File: config.mk
export PLATFORM = ihp-sg13g2
export DESIGN_NAME = bus_arbiter
export DESIGN_NICKNAME = d
export VERILOG_FILES = /design/src/rtl/bus_arbiter.sv
export SDC_FILE = /design/constraint.sdc
export NUM_CORES = 1
export LEC_CHECK = 0
export BUFFER_PORTS_ARGS = -buffer_cell sg13g2_buf_4
export CAP_MARGIN = 10
export CORE_MARGIN = 30
export CORE_UTILIZATION = 52
export DETAILED_ROUTE_END_ITERATION = 10
export GPL_ROUTABILITY_DRIVEN = 1
export GPL_TIMING_DRIVEN = 0
export PLACE_DENSITY = 0.85
export SYNTH_ARGS = -nofsm -noshare
export SYNTH_HDL_FRONTEND = slang
export SYNTH_SLANG_ARGS = --single-unit
export TNS_END_PERCENT = 5
File: constraint.sdc
create_clock -name clk -period 1.4 [get_ports clk]
set_clock_uncertainty 0.1 [all_clocks]
set_input_delay 0.14 -clock clk [delete_from_list [all_inputs] [get_ports clk]]
set_output_delay 0.14 -clock clk [all_outputs]
set_load 0.02 [all_outputs]
File: src/rtl/bus_arbiter.sv
// Two-requester bus arbiter: core (c_*) and debug system bus (d_*) share one
// single-outstanding bus port (bus_*).
//
// Optional feature macro: BUS_ARBITER__TIMEOUT_EN
//   When defined, a WAIT_ACK watchdog ends a transaction after TimeoutCycles
//   cycles without bus_ack and returns fault=1, rdata=0 to the requester.
//   When undefined, WAIT_ACK waits for bus_ack indefinitely.
//
// Parameters
//   Width          address/data width
//   TimeoutCycles  watchdog limit in WAIT_ACK cycles (1..65535)
//
// Ports
//   clk, rst_n                       clock, synchronous active-low reset
//   c_req/c_we/c_addr/c_wdata/c_be   core command, req held until c_done
//   c_rdata/c_done/c_fault           core response (done is a 1-cycle pulse)
//   d_req/d_we/d_addr/d_wdata/d_be   debug command
//   d_rdata/d_done/d_fault           debug response
//   halted                           hart halted, debug takes absolute priority
//   bus_rd/bus_wr                    one-cycle command strobes
//   bus_addr/bus_wdata/bus_be        command fields, held until next grant
//   bus_rdata/bus_ack/bus_fault      bus response, fault qualified by ack
//   owner                            last granted requester (0 core, 1 debug)
module bus_arbiter #(
  parameter int unsigned Width         = 32,
  parameter int unsigned TimeoutCycles = 255
) (
  input  logic             clk,
  input  logic             rst_n,
  input  logic             c_req,
  input  logic             c_we,
  input  logic [Width-1:0] c_addr,
  input  logic [Width-1:0] c_wdata,
  input  logic [3:0]       c_be,
  output logic [Width-1:0] c_rdata,
  output logic             c_done,
  output logic             c_fault,
  input  logic             d_req,
  input  logic             d_we,
  input  logic [Width-1:0] d_addr,
  input  logic [Width-1:0] d_wdata,
  input  logic [3:0]       d_be,
  output logic [Width-1:0] d_rdata,
  output logic             d_done,
  output logic             d_fault,
  input  logic             halted,
  output logic             bus_rd,
  output logic             bus_wr,
  output logic [Width-1:0] bus_addr,
  output logic [Width-1:0] bus_wdata,
  output logic [3:0]       bus_be,
  input  logic [Width-1:0] bus_rdata,
  input  logic             bus_ack,
  input  logic             bus_fault,
  output logic             owner
);

  localparam int unsigned BeW  = 4;
  localparam int unsigned CntW = 16;

  // Elaboration-time range check on the watchdog limit.
  if (TimeoutCycles == 0 || TimeoutCycles > 65535) begin : g_cfg_check
    $error("bus_arbiter: TimeoutCycles must be in 1..65535");
  end

  typedef enum logic [1:0] {
    IDLE     = 2'd0,
    GRANT    = 2'd1,
    WAIT_ACK = 2'd2,
    RESP     = 2'd3
  } state_e;

  state_e           state_q, state_d;
  logic             owner_q, owner_d;
  logic             rd_q, rd_d;
  logic             wr_q, wr_d;
  logic [Width-1:0] addr_q, addr_d;
  logic [Width-1:0] wdata_q, wdata_d;
  logic [BeW-1:0]   be_q, be_d;
  logic [Width-1:0] c_rdata_q, c_rdata_d;
  logic [Width-1:0] d_rdata_q, d_rdata_d;
  logic             c_done_q, c_done_d;
  logic             d_done_q, d_done_d;
  logic             c_fault_q, c_fault_d;
  logic             d_fault_q, d_fault_d;
`ifdef BUS_ARBITER__TIMEOUT_EN
  logic [CntW-1:0]  cnt_q, cnt_d;
`endif

  logic             win_c;
  logic             resp_c;
  logic [Width-1:0] resp_data_c;
  logic             resp_fault_c;

  // Winner when both request: debug if halted, otherwise the one not granted last.
  assign win_c = (c_req && d_req) ? (halted | ~owner_q) : d_req;

  // Next-state and registered-output computation.
  always_comb begin
    state_d      = state_q;
    owner_d      = owner_q;
    rd_d         = 1'b0;
    wr_d         = 1'b0;
    addr_d       = addr_q;
    wdata_d      = wdata_q;
    be_d         = be_q;
    c_rdata_d    = c_rdata_q;
    d_rdata_d    = d_rdata_q;
    c_done_d     = 1'b0;
    d_done_d     = 1'b0;
    c_fault_d    = 1'b0;
    d_fault_d    = 1'b0;
    resp_c       = 1'b0;
    resp_data_c  = '0;
    resp_fault_c = 1'b0;
`ifdef BUS_ARBITER__TIMEOUT_EN
    cnt_d        = cnt_q;
`endif

    case (state_q)
      IDLE: begin
        if (c_req || d_req) begin
          state_d = GRANT;
          owner_d = win_c;
          if (win_c) begin
            addr_d  = d_addr;
            wdata_d = d_wdata;
            be_d    = d_be;
            rd_d    = ~d_we;
            wr_d    = d_we;
          end else begin
            addr_d  = c_addr;
            wdata_d = c_wdata;
            be_d    = c_be;
            rd_d    = ~c_we;
            wr_d    = c_we;
          end
        end
      end
      GRANT: begin
        state_d = WAIT_ACK;
`ifdef BUS_ARBITER__TIMEOUT_EN
        cnt_d   = '0;
`endif
      end
      WAIT_ACK: begin
        if (bus_ack) begin
          resp_c       = 1'b1;
          resp_data_c  = bus_rdata;
          resp_fault_c = bus_fault;
        end
`ifdef BUS_ARBITER__TIMEOUT_EN
        // This cycle is the TimeoutCycles-th without an ack.
        else if (({1'b0, cnt_q} + (CntW+1)'(1)) == (CntW+1)'(TimeoutCycles)) begin
          resp_c       = 1'b1;
          resp_data_c  = '0;
          resp_fault_c = 1'b1;
        end else begin
          cnt_d = cnt_q + CntW'(1);
        end
`endif
      end
      RESP: begin
        state_d = IDLE;
      end
      default: begin
        state_d = IDLE;
      end
    endcase

    // Route the response to the requester that owns the transaction.
    if (resp_c) begin
      state_d = RESP;
      if (owner_q) begin
        d_done_d  = 1'b1;
        d_fault_d = resp_fault_c;
        d_rdata_d = resp_data_c;
      end else begin
        c_done_d  = 1'b1;
        c_fault_d = resp_fault_c;
        c_rdata_d = resp_data_c;
      end
    end
  end

  // State and output registers.
  always_ff @(posedge clk) begin
    if (!rst_n) begin
      state_q   <= IDLE;
      owner_q   <= 1'b0;
      rd_q      <= 1'b0;
      wr_q      <= 1'b0;
      addr_q    <= '0;
      wdata_q   <= '0;
      be_q      <= '0;
      c_rdata_q <= '0;
      d_rdata_q <= '0;
      c_done_q  <= 1'b0;
      d_done_q  <= 1'b0;
      c_fault_q <= 1'b0;
      d_fault_q <= 1'b0;
`ifdef BUS_ARBITER__TIMEOUT_EN
      cnt_q     <= '0;
`endif
    end else begin
      state_q   <= state_d;
      owner_q   <= owner_d;
      rd_q      <= rd_d;
      wr_q      <= wr_d;
      addr_q    <= addr_d;
      wdata_q   <= wdata_d;
      be_q      <= be_d;
      c_rdata_q <= c_rdata_d;
      d_rdata_q <= d_rdata_d;
      c_done_q  <= c_done_d;
      d_done_q  <= d_done_d;
      c_fault_q <= c_fault_d;
      d_fault_q <= d_fault_d;
`ifdef BUS_ARBITER__TIMEOUT_EN
      cnt_q     <= cnt_d;
`endif
    end
  end

  assign owner     = owner_q;
  assign bus_rd    = rd_q;
  assign bus_wr    = wr_q;
  assign bus_addr  = addr_q;
  assign bus_wdata = wdata_q;
  assign bus_be    = be_q;
  assign c_rdata   = c_rdata_q;
  assign c_done    = c_done_q;
  assign c_fault   = c_fault_q;
  assign d_rdata   = d_rdata_q;
  assign d_done    = d_done_q;
  assign d_fault   = d_fault_q;

endmodule

==> results of run 1 <==
[kinds of logic (layout without fill, tap and decap cells)]
family                 Yosys count  after routing  share of synthesized area [%]
AO/OA/AOI/OAI                  336            336                          27.50
flip-flops                     141            141                          47.03
buffers and inverters          280            888                          14.27
other                            1            141                        0.04941
AND/OR/NAND/NOR                152            152                          11.06
XOR/XNOR                         1              1                        0.09883
[state kept, by name, indices dropped and copies added (netlist names)]
register	flops
bus_rd	1
state_q	2
bus_be	4
bus_wdata	32
c_done	1
bus_addr	32
d_rdata	32
owner	1
bus_wr	1
c_rdata	32
d_fault	1
d_done	1
c_fault	1
[stage by stage]
stage | util (%) | hold WS [ps] | area (sq um) | total power (W) | std cells
3_5_place_dp | 75.33 | 197.3 | 20990 | 0.008334 | 1465
2_1_floorplan | - | 132.2 | 15700 | 0.007161 | 1051
6_report | 90.16 | 22.92 | 25120 | 0.01397 | 1659
4_1_cts | 88.55 | 1.475 | 24670 | 0.01350 | 1648
5_1_grt | 90.16 | 4.181 | 25120 | 0.01429 | 1659
3_3_place_gp | 72.72 | 195.4 | 20260 | 0.008177 | 1365
[metal layers]
layer / part of all wire [%] / vias to the layer above
Metal5: 0.57 / -
Metal4: 14 / 27
Metal3: 39 / 985
Metal2: 47 / 5390
Metal1: - / 4672
[power by group through the flow]
stage	clock network [W]	logic, W	registers [W]
after floorplan	0	0.000914	0.00625
after global placement	0	0.00211	0.00607
after detailed placement	0	0.00225	0.00608
after CTS	0.00492	0.00253	0.00604
after global routing	0.00523	0.00297	0.00609
final	0.00507	0.00283	0.00607
[layout by cell type, fill, tap and decap left out, types with 2 or more instances in the layout]
cell type      synthesis  routed
nand3_1                2       2
buf_8                  7      46
dlygate4sd3_1          0     119
buf_2                 21      35
dfrbpq_2               0       2
or3_1                 32      32
and2_1                68      68
dfrbpq_1             141     139
nand3b_1              35      35
a221oi_1             136     136
buf_4                 24     345
nor3_1                 6       6
buf_1                 54     131
inv_1                170     183
tiehi                  1     141
nor2_1                 2       2
a21oi_1               66      66
o21ai_1               65      65
a21o_1                69      69
inv_4                  2       2
buf_16                 1      26
[cell type report]
cell class / count / area [sq um] / share of cell area, %
Tie cell: 141 / 1023 / 4.074
Sequential cell: 141 / 6911 / 27.51
Timing Repair Buffer: 547 / 7789 / 31.01
Clock inverter: 13 / 70.76 / 0.2817
Clock buffer: 49 / 1504 / 5.988
Inverter: 173 / 954.4 / 3.799
Buffer: 106 / 1190 / 4.738
Multi-Input combinational cell: 489 / 5677 / 22.60
[repair_timing]
| action | 4_1_cts | 5_1_grt |
|---|---|---|
| pin swaps | 11 | 20 |
| setup buffers | 3 | 10 |
| gates resized for setup | 40 | 45 |
| setup endpoints to repair | 122 | 97 |
| hold buffers | 119 | 0 |
| hold endpoints to repair | 137 | 0 |
[critical path: stages, from the launching register on]
cell	delay, ps
dfrbpq_2	210
buf_16	90
nand3b_1	80
buf_4	110
buf_8	80
buf_16	70
buf_16	70
buf_16	70
buf_4	80
a221oi_1	210
a221oi_1	180
[worst paths after layout]
kind | from | endpoint | cells past startpoint
worst max-delay path | owner | bus_wdata[14] | 10
worst min-delay path | d_addr[6] | bus_addr[6] | 4
worst max register to register | owner | bus_wdata[14] | 10
worst min register to register | bus_addr[9] | bus_addr[9] | 2
==> results_dict.tcl, run 1 <==
set metrics [dict create \
    tightest_slew_ps 273.0 \
    dpl.hpwl_um 41030 \
    num-fill-cells 669 \
    synth_area_sq_um 14690 \
    core_sq_um 27860 \
    wl_metal3_um 25140 \
    clockBufferDepth 3 \
    setup_ws_ps -110.3 \
    wl_per_cell_um 39.15 \
    avgSynthCellArea_sq_um 16.12 \
    synth_top_area_share_pct 47.03 \
    die_area_sq_um 52010 \
    grt_util_all_layers_pct 14.65 \
    crit_type "reg2reg" \
    viasPerCell 6.675 \
    cts_tree "done" \
    fp.dieW_um 228.1 \
    metal2_length_um 30410 \
    post-route-period-util_pct 107.9 \
    ios 316 \
    cts.root.buffer_cell "buf_8" \
    min_period_ps 1510 \
    combPwrFrac_pct 20.3 \
    p_switching_w 0.003277 \
    max-slew-margin-rel_pct 89.11 \
    grt_pass1_wl_um 84060 \
    switching_share_pct 23.45 \
    drv_fanout 1 \
    wl_metal4_um 9030 \
    cts.sinks 141 \
    post-place-ws_ps -462.7 \
    overflow 0 \
    critPathLaunchType "flop" \
    setup_viol 8 \
    firstDrtPassIters 5 \
    hold_viol 0 \
    gp_congestion 0.6020 \
    ys_seq_area_share_pct 47.03 \
    drive_above_1_share_pct 27.61 \
    portBuffers 314 \
    numCtsBuffers 49 \
    n_tap_cell 0 \
    grt_pass1_vias 10318 \
    antenna_cells 0 \
    max-cap-violations 0 \
    clkPwrFrac_pct 36.3 \
    yosysUniqueCellTypes 28 \
    power_density_nw_per_um2 556.2 \
    antenna_left 0 \
    rsz0062_at_grt "true" \
    internal_power_w 0.01069 \
    synth_area_leader_cell "dfrbpq_1" \
    cp_max_fo 8 \
    synthTopCellsByArea "dfrbpq_1 47%, a221oi_1 13%, inv_1 6.3%, a21o_1 6.0%, and2_1 4.2%" \
    insertion_delay_ps 370 \
    area_delta_synth_final_pct 71.03 \
    ys_warn_count 1 \
    status "finished with violations" \
    wirelength_um 64950 \
    die_y_um 228.1 \
    slew_violations 0 \
    crit_arrival_ps 1640 \
    leakage_nw 489.6 \
    use_metal2_pct 37.73 \
    initial_core_util_pct 52.72 \
    critPathRequiredTime_ps 1530 \
    antenna_found_initial 0 \
    path_clk_slew_ps 30 \
    metal3_usage_pct 20.75 \
    metal4_usage_pct 2.243 \
    r2r_setup_slack_ps -110 \
    hold_class "in2reg" \
    violations "max-fanout violations, negative setup slack" \
    synth_most_common_cell "inv_1" \
    max_freq_mhz 662.1 \
    ys.flop_type "dfrbpq_1" \
    grt_max_degree 17 \
    drt_iter0_markers 1224 \
    tns_ps -322.6 \
    num-nets-final 1825 \
    worst_setup_path_end_kind "flop" \
    seqPwrFrac_pct 43.5 \
    yosys_register_bits 141 \
    vias 11074 \
    grt.busiest_layer "Metal2" \
    h-tree-depth 5 \
    vdd.ir_drop.worst_uv 23690 \
    rows 44 \
    synth_common_cells "170 x inv_1, 141 x dfrbpq_1, 136 x a221oi_1" \
    route.detailed.drc 0 \
    syn_inst 911 \
]
Note: power is estimated with default switching activity, not from simulation.
==> run 2: changes to the inputs <==
- SKIP_CTS_REPAIR_TIMING: unset -> 1
==> results_dict.tcl, run 2 (synthesized netlist as in run 1, its figures left out) <==
set metrics [dict create \
    grt_pass1_vias 9219 \
    insertion_delay_ps 370 \
    hold_viol 0 \
    max_freq_mhz 663.0 \
    clkPwrFrac_pct 36.2 \
    gp_congestion 0.6020 \
    setup_ws_ps -108.3 \
    final_cell_mix "345 x buf_4, 183 x inv_1, 141 x tiehi" \
    slowest_delay_ps 230 \
    power_density_nw_per_um2 553.1 \
    total_power_w 0.01371 \
    slowest_stage "a221oi_1" \
    crit_arrival_ps 1620 \
    hold_start "d_be[2]" \
    area_delta_synth_final_pct 68.75 \
    combPwrFrac_pct 19.5 \
    path_clk_slew_ps 30 \
    antenna_cells 0 \
    seq_area_sq_um 6909 \
    critPathRequiredTime_ps 1510 \
    r2r_cells 9 \
    overflow 0 \
    max-slew-margin-rel_pct 89.35 \
    post-route-period-util_pct 107.7 \
    multi_input_area_sq_um 5677 \
    cts.sinks 141 \
    status "finished with violations" \
    drive_above_1_share_pct 27.36 \
    leakage_nw 486.6 \
    drt_iter0_markers 992 \
    cts_tree "done" \
    worst_setup_path_end_kind "flop" \
    portBuffers 314 \
    num-nets-final 1811 \
    die_y_um 228.1 \
    cp_max_fo 8 \
    crit_type "reg2reg" \
    rsz0062_at_grt "true" \
    final_util_pct 88.96 \
    p_switching_w 0.003081 \
    drv_fanout 1 \
    numCtsBuffers 49 \
    firstDrtPassIters 5 \
    r2r_setup_slack_ps -110 \
    vdd.ir_drop.worst_uv 10090 \
    h-tree-depth 5 \
    viasPerCell 6.324 \
    initial_core_util_pct 52.72 \
    num-fill-cells 772 \
    tightest_slew_ps 267.1 \
    grt_util_all_layers_pct 12.52 \
    cp_common_cell "buf_8" \
    fp.dieW_um 228.1 \
    dpl.hpwl_um 41030 \
    rows 44 \
    seqPwrFrac_pct 44.2 \
    internal_power_w 0.01063 \
    die_area_sq_um 52010 \
    worstHoldEndpoint "bus_be[2]" \
    max-cap-violations 0 \
    setup_viol 3 \
    critPathLaunchType "flop" \
    core_sq_um 27860 \
    wl_per_cell_um 36.02 \
    mostFrequentLayoutCell "buf_4" \
    slew_violations 0 \
    rr_startpoint "owner" \
    r2r-end "bus_wdata[15]" \
    n_tap_cell 0 \
    switching_share_pct 22.47 \
    cp_cell_sequence "buf_16 -> nand3b_1 -> buf_4 -> buf_8 -> buf_8 -> buf_4 -> buf_8 -> a221oi_1 -> a221oi_1" \
    clockBufferDepth 3 \
    min_period_ps 1508 \
    grt_pass1_wl_um 71940 \
    antenna_left 0 \
    cts.root.buffer_cell "buf_8" \
    wirelength_um 59260 \
    hold_depth 4 \
    violations "max-fanout violations, negative setup slack" \
    hold_class "in2reg" \
    ios 316 \
    grt_max_degree 17 \
    antenna_found_initial 0 \
    route.detailed.drc 0 \
    vias 10403 \
]
run 2: worst max path at each step:
stage	from	end	cells past startpoint
2_1_floorplan	owner	bus_wdata[10]	7
3_3_place_gp	owner	bus_addr[9]	7
3_5_place_dp	owner	bus_be[3]	10
4_1_cts	owner	bus_addr[24]	10
5_1_grt	owner	bus_wdata[15]	9
6_report	owner	bus_wdata[15]	9
run 2: power groups by stage:
stage,Sequential (W),Combinational (W),Clock [W]
floorplan,0.00625,0.000914,0
global placement,0.00607,0.00211,0
detailed placement,0.00608,0.00225,0
CTS,0.00604,0.00228,0.00492
global route,0.00608,0.00284,0.00516
finish,0.00606,0.00268,0.00497
run 2: final cells by class:
| cell class | instances | area share (%) |
|---|---|---|
| tie | 141 | 4.129 |
| timing repair buffer | 533 | 30.15 |
| sequential | 141 | 27.88 |
| multi-input combinational | 489 | 22.91 |
| buffer | 106 | 4.729 |
| clock inverter | 13 | 0.2855 |
| inverter | 173 | 3.851 |
| clock buffer | 49 | 6.069 |
run 2: metal layers:
layer	wire (um)	share of wire, %	global-route usage, %
Metal3	23720	40	19.14
Metal4	6253	11	0.7362
Metal5	108	0.18	0
Metal2	29170	49	31.62
run 2: stage by stage:
stage	setup WS (ps)	cell area (sq um)	cells	hold slack, ps	TNS, ps
global route	-157.0	24780	1645	4.410	-1277
global placement	186.8	20260	1365	195.4	0
floorplan	258.7	15700	1051	132.2	0
CTS	-506.0	22560	1527	-170.0	-34440
finish	-108.3	24780	1645	17.86	-134.8
detailed placement	-462.7	20990	1465	197.3	-31760
run 2: critical path, delay by kind of cell (launching register included):
| family | cells | cell delay, ps |
|---|---|---|
| buf+inv | 6 | 540 |
| simple gates | 1 | 90 |
| compound gates | 2 | 400 |
| flops | 1 | 220 |
==> run 3: changes to the inputs <==
- RECOVER_POWER: unset -> 100
==> results_dict.tcl, run 3 (synthesized netlist as in run 1, its figures left out) <==
set metrics [dict create \
    die_y_um 228.1 \
    setup_ws_ps -79.70 \
    clkPwrFrac_pct 36.9 \
    cp_max_fo 8 \
    worst_setup_path_end_kind "flop" \
    switching_share_pct 22.79 \
    clockBufferDepth 3 \
    seqPwrFrac_pct 44.8 \
    overflow 0 \
    rows 44 \
    leakage_nw 509.6 \
    power_density_nw_per_um2 567.6 \
    ios 316 \
    mostFrequentLayoutCell "buf_1" \
    grt_util_all_layers_pct 12.52 \
    total_power_w 0.01350 \
    cts_tree "done" \
    wirelength_um 59320 \
    grt_pass1_vias 9219 \
    internal_power_w 0.01042 \
    cp_common_cell "buf_16" \
    slew_violations 0 \
    portBuffers 314 \
    p_switching_w 0.003075 \
    cp_cell_sequence "buf_16 -> nand3b_1 -> buf_4 -> buf_16 -> buf_16 -> buf_4 -> buf_8 -> a21o_1 -> a221oi_1" \
    grt_pass1_wl_um 71940 \
    drv_fanout 1 \
    critPathRequiredTime_ps 1490 \
    setup_viol 5 \
    crit_arrival_ps 1570 \
    final_cell_mix "272 x buf_1, 206 x buf_4, 183 x inv_1" \
    drive_above_1_share_pct 18.91 \
    viasPerCell 6.300 \
    hold_viol 0 \
    initial_core_util_pct 52.72 \
    drt_iter0_markers 1105 \
    route.detailed.drc 0 \
    max-slew-margin-rel_pct 89.65 \
    critPathLaunchType "flop" \
    gp_congestion 0.6020 \
    numCtsBuffers 49 \
    max_freq_mhz 675.8 \
    cts.root.buffer_cell "buf_8" \
    cts.sinks 141 \
    metal2_length_um 29790 \
    dpl.hpwl_um 41030 \
    max-cap-violations 0 \
    firstDrtPassIters 7 \
    slowest_stage "dfrbpq_2" \
    n_tap_cell 0 \
    vdd.ir_drop.worst_uv 14770 \
    vias 10364 \
    antenna_found_initial 0 \
    num-nets-final 1811 \
    h-tree-depth 5 \
    wl_metal3_um 23690 \
    status "finished with violations" \
    min_period_ps 1480 \
    path_clk_slew_ps 30 \
    post-place-ws_ps -462.7 \
    crit_type "reg2reg" \
    antenna_left 0 \
    combPwrFrac_pct 18.3 \
    slowest_delay_ps 220 \
    post-route-period-util_pct 105.7 \
    grt_max_degree 17 \
    area_delta_synth_final_pct 61.88 \
    violations "max-fanout violations, negative setup slack" \
    insertion_delay_ps 370 \
    antenna_cells 0 \
    hold_class "in2reg" \
    die_area_sq_um 52010 \
    core_sq_um 27860 \
    fp.dieW_um 228.1 \
    tightest_slew_ps 259.4 \
    rsz0062_at_grt "true" \
    wl_per_cell_um 36.06 \
    wl_metal4_um 5713 \
]
run 3: changes by cell type in the layout (fill, tap and decap cells not counted):
cell	previous run	this run
buf_4	345	206
buf_1	133	272
run 3: routing by layer:
| metal | up-vias | track usage [%] | share of wire [%] |
|---|---|---|---|
| Metal4 | 24 | 0.7362 | 9.6 |
| Metal5 | - | 0 | 0.20 |
| Metal1 | 4637 | - | - |
| Metal3 | 756 | 19.14 | 40 |
| Metal2 | 4947 | 31.62 | 50 |
run 3: final timing paths:
path                         to  cells past startpoint  slack, ps         from
setup / recovery  bus_wdata[15]                      9        -80        owner
hold / removal      bus_addr[6]                      4         20    d_addr[6]
setup reg to reg  bus_wdata[15]                      9        -80        owner
hold reg to reg     bus_addr[9]                      2        200  bus_addr[9]
run 3: worst max-delay path, delay by kind of cell (launching register included):
| family | cells | cell delay, ps |
|---|---|---|
| compound gates | 2 | 350 |
| buf+inv | 6 | 530 |
| flops | 1 | 220 |
| simple gates | 1 | 90 |
run 3: metrics by stage:
step / setup TNS, ps / hold WS [ps] / cell area (sq um) / util [%] / cells
global route: -1277 / 4.410 / 23780 / 85.33 / 1645
finish: -160.7 / 18.14 / 23780 / 85.33 / 1645
floorplan: 0 / 132.2 / 15700 / - / 1051
CTS: -34440 / -170.0 / 22560 / 80.98 / 1527
global placement: 0 / 195.4 / 20260 / 72.72 / 1365
detailed placement: -31760 / 197.3 / 20990 / 75.33 / 1465
run 3: final cells by class:
type	count	area [sq um]
clock buffer	49	1504
sequential	141	6909
buffer	106	1172
fill	891	4086
multi-input combinational	489	5677
clock inverter	13	70.76
timing repair buffer	533	6465
tie	141	1023
inverter	173	954.4
run 3: power by group through the flow:
stage               clock [W]  combinational, W  sequential (W)
finish                0.00498           0.00247         0.00604
CTS                   0.00492           0.00228         0.00604
global route          0.00516           0.00263         0.00606
detailed placement          0           0.00225         0.00608
floorplan                   0          0.000914         0.00625
global placement            0           0.00211         0.00607
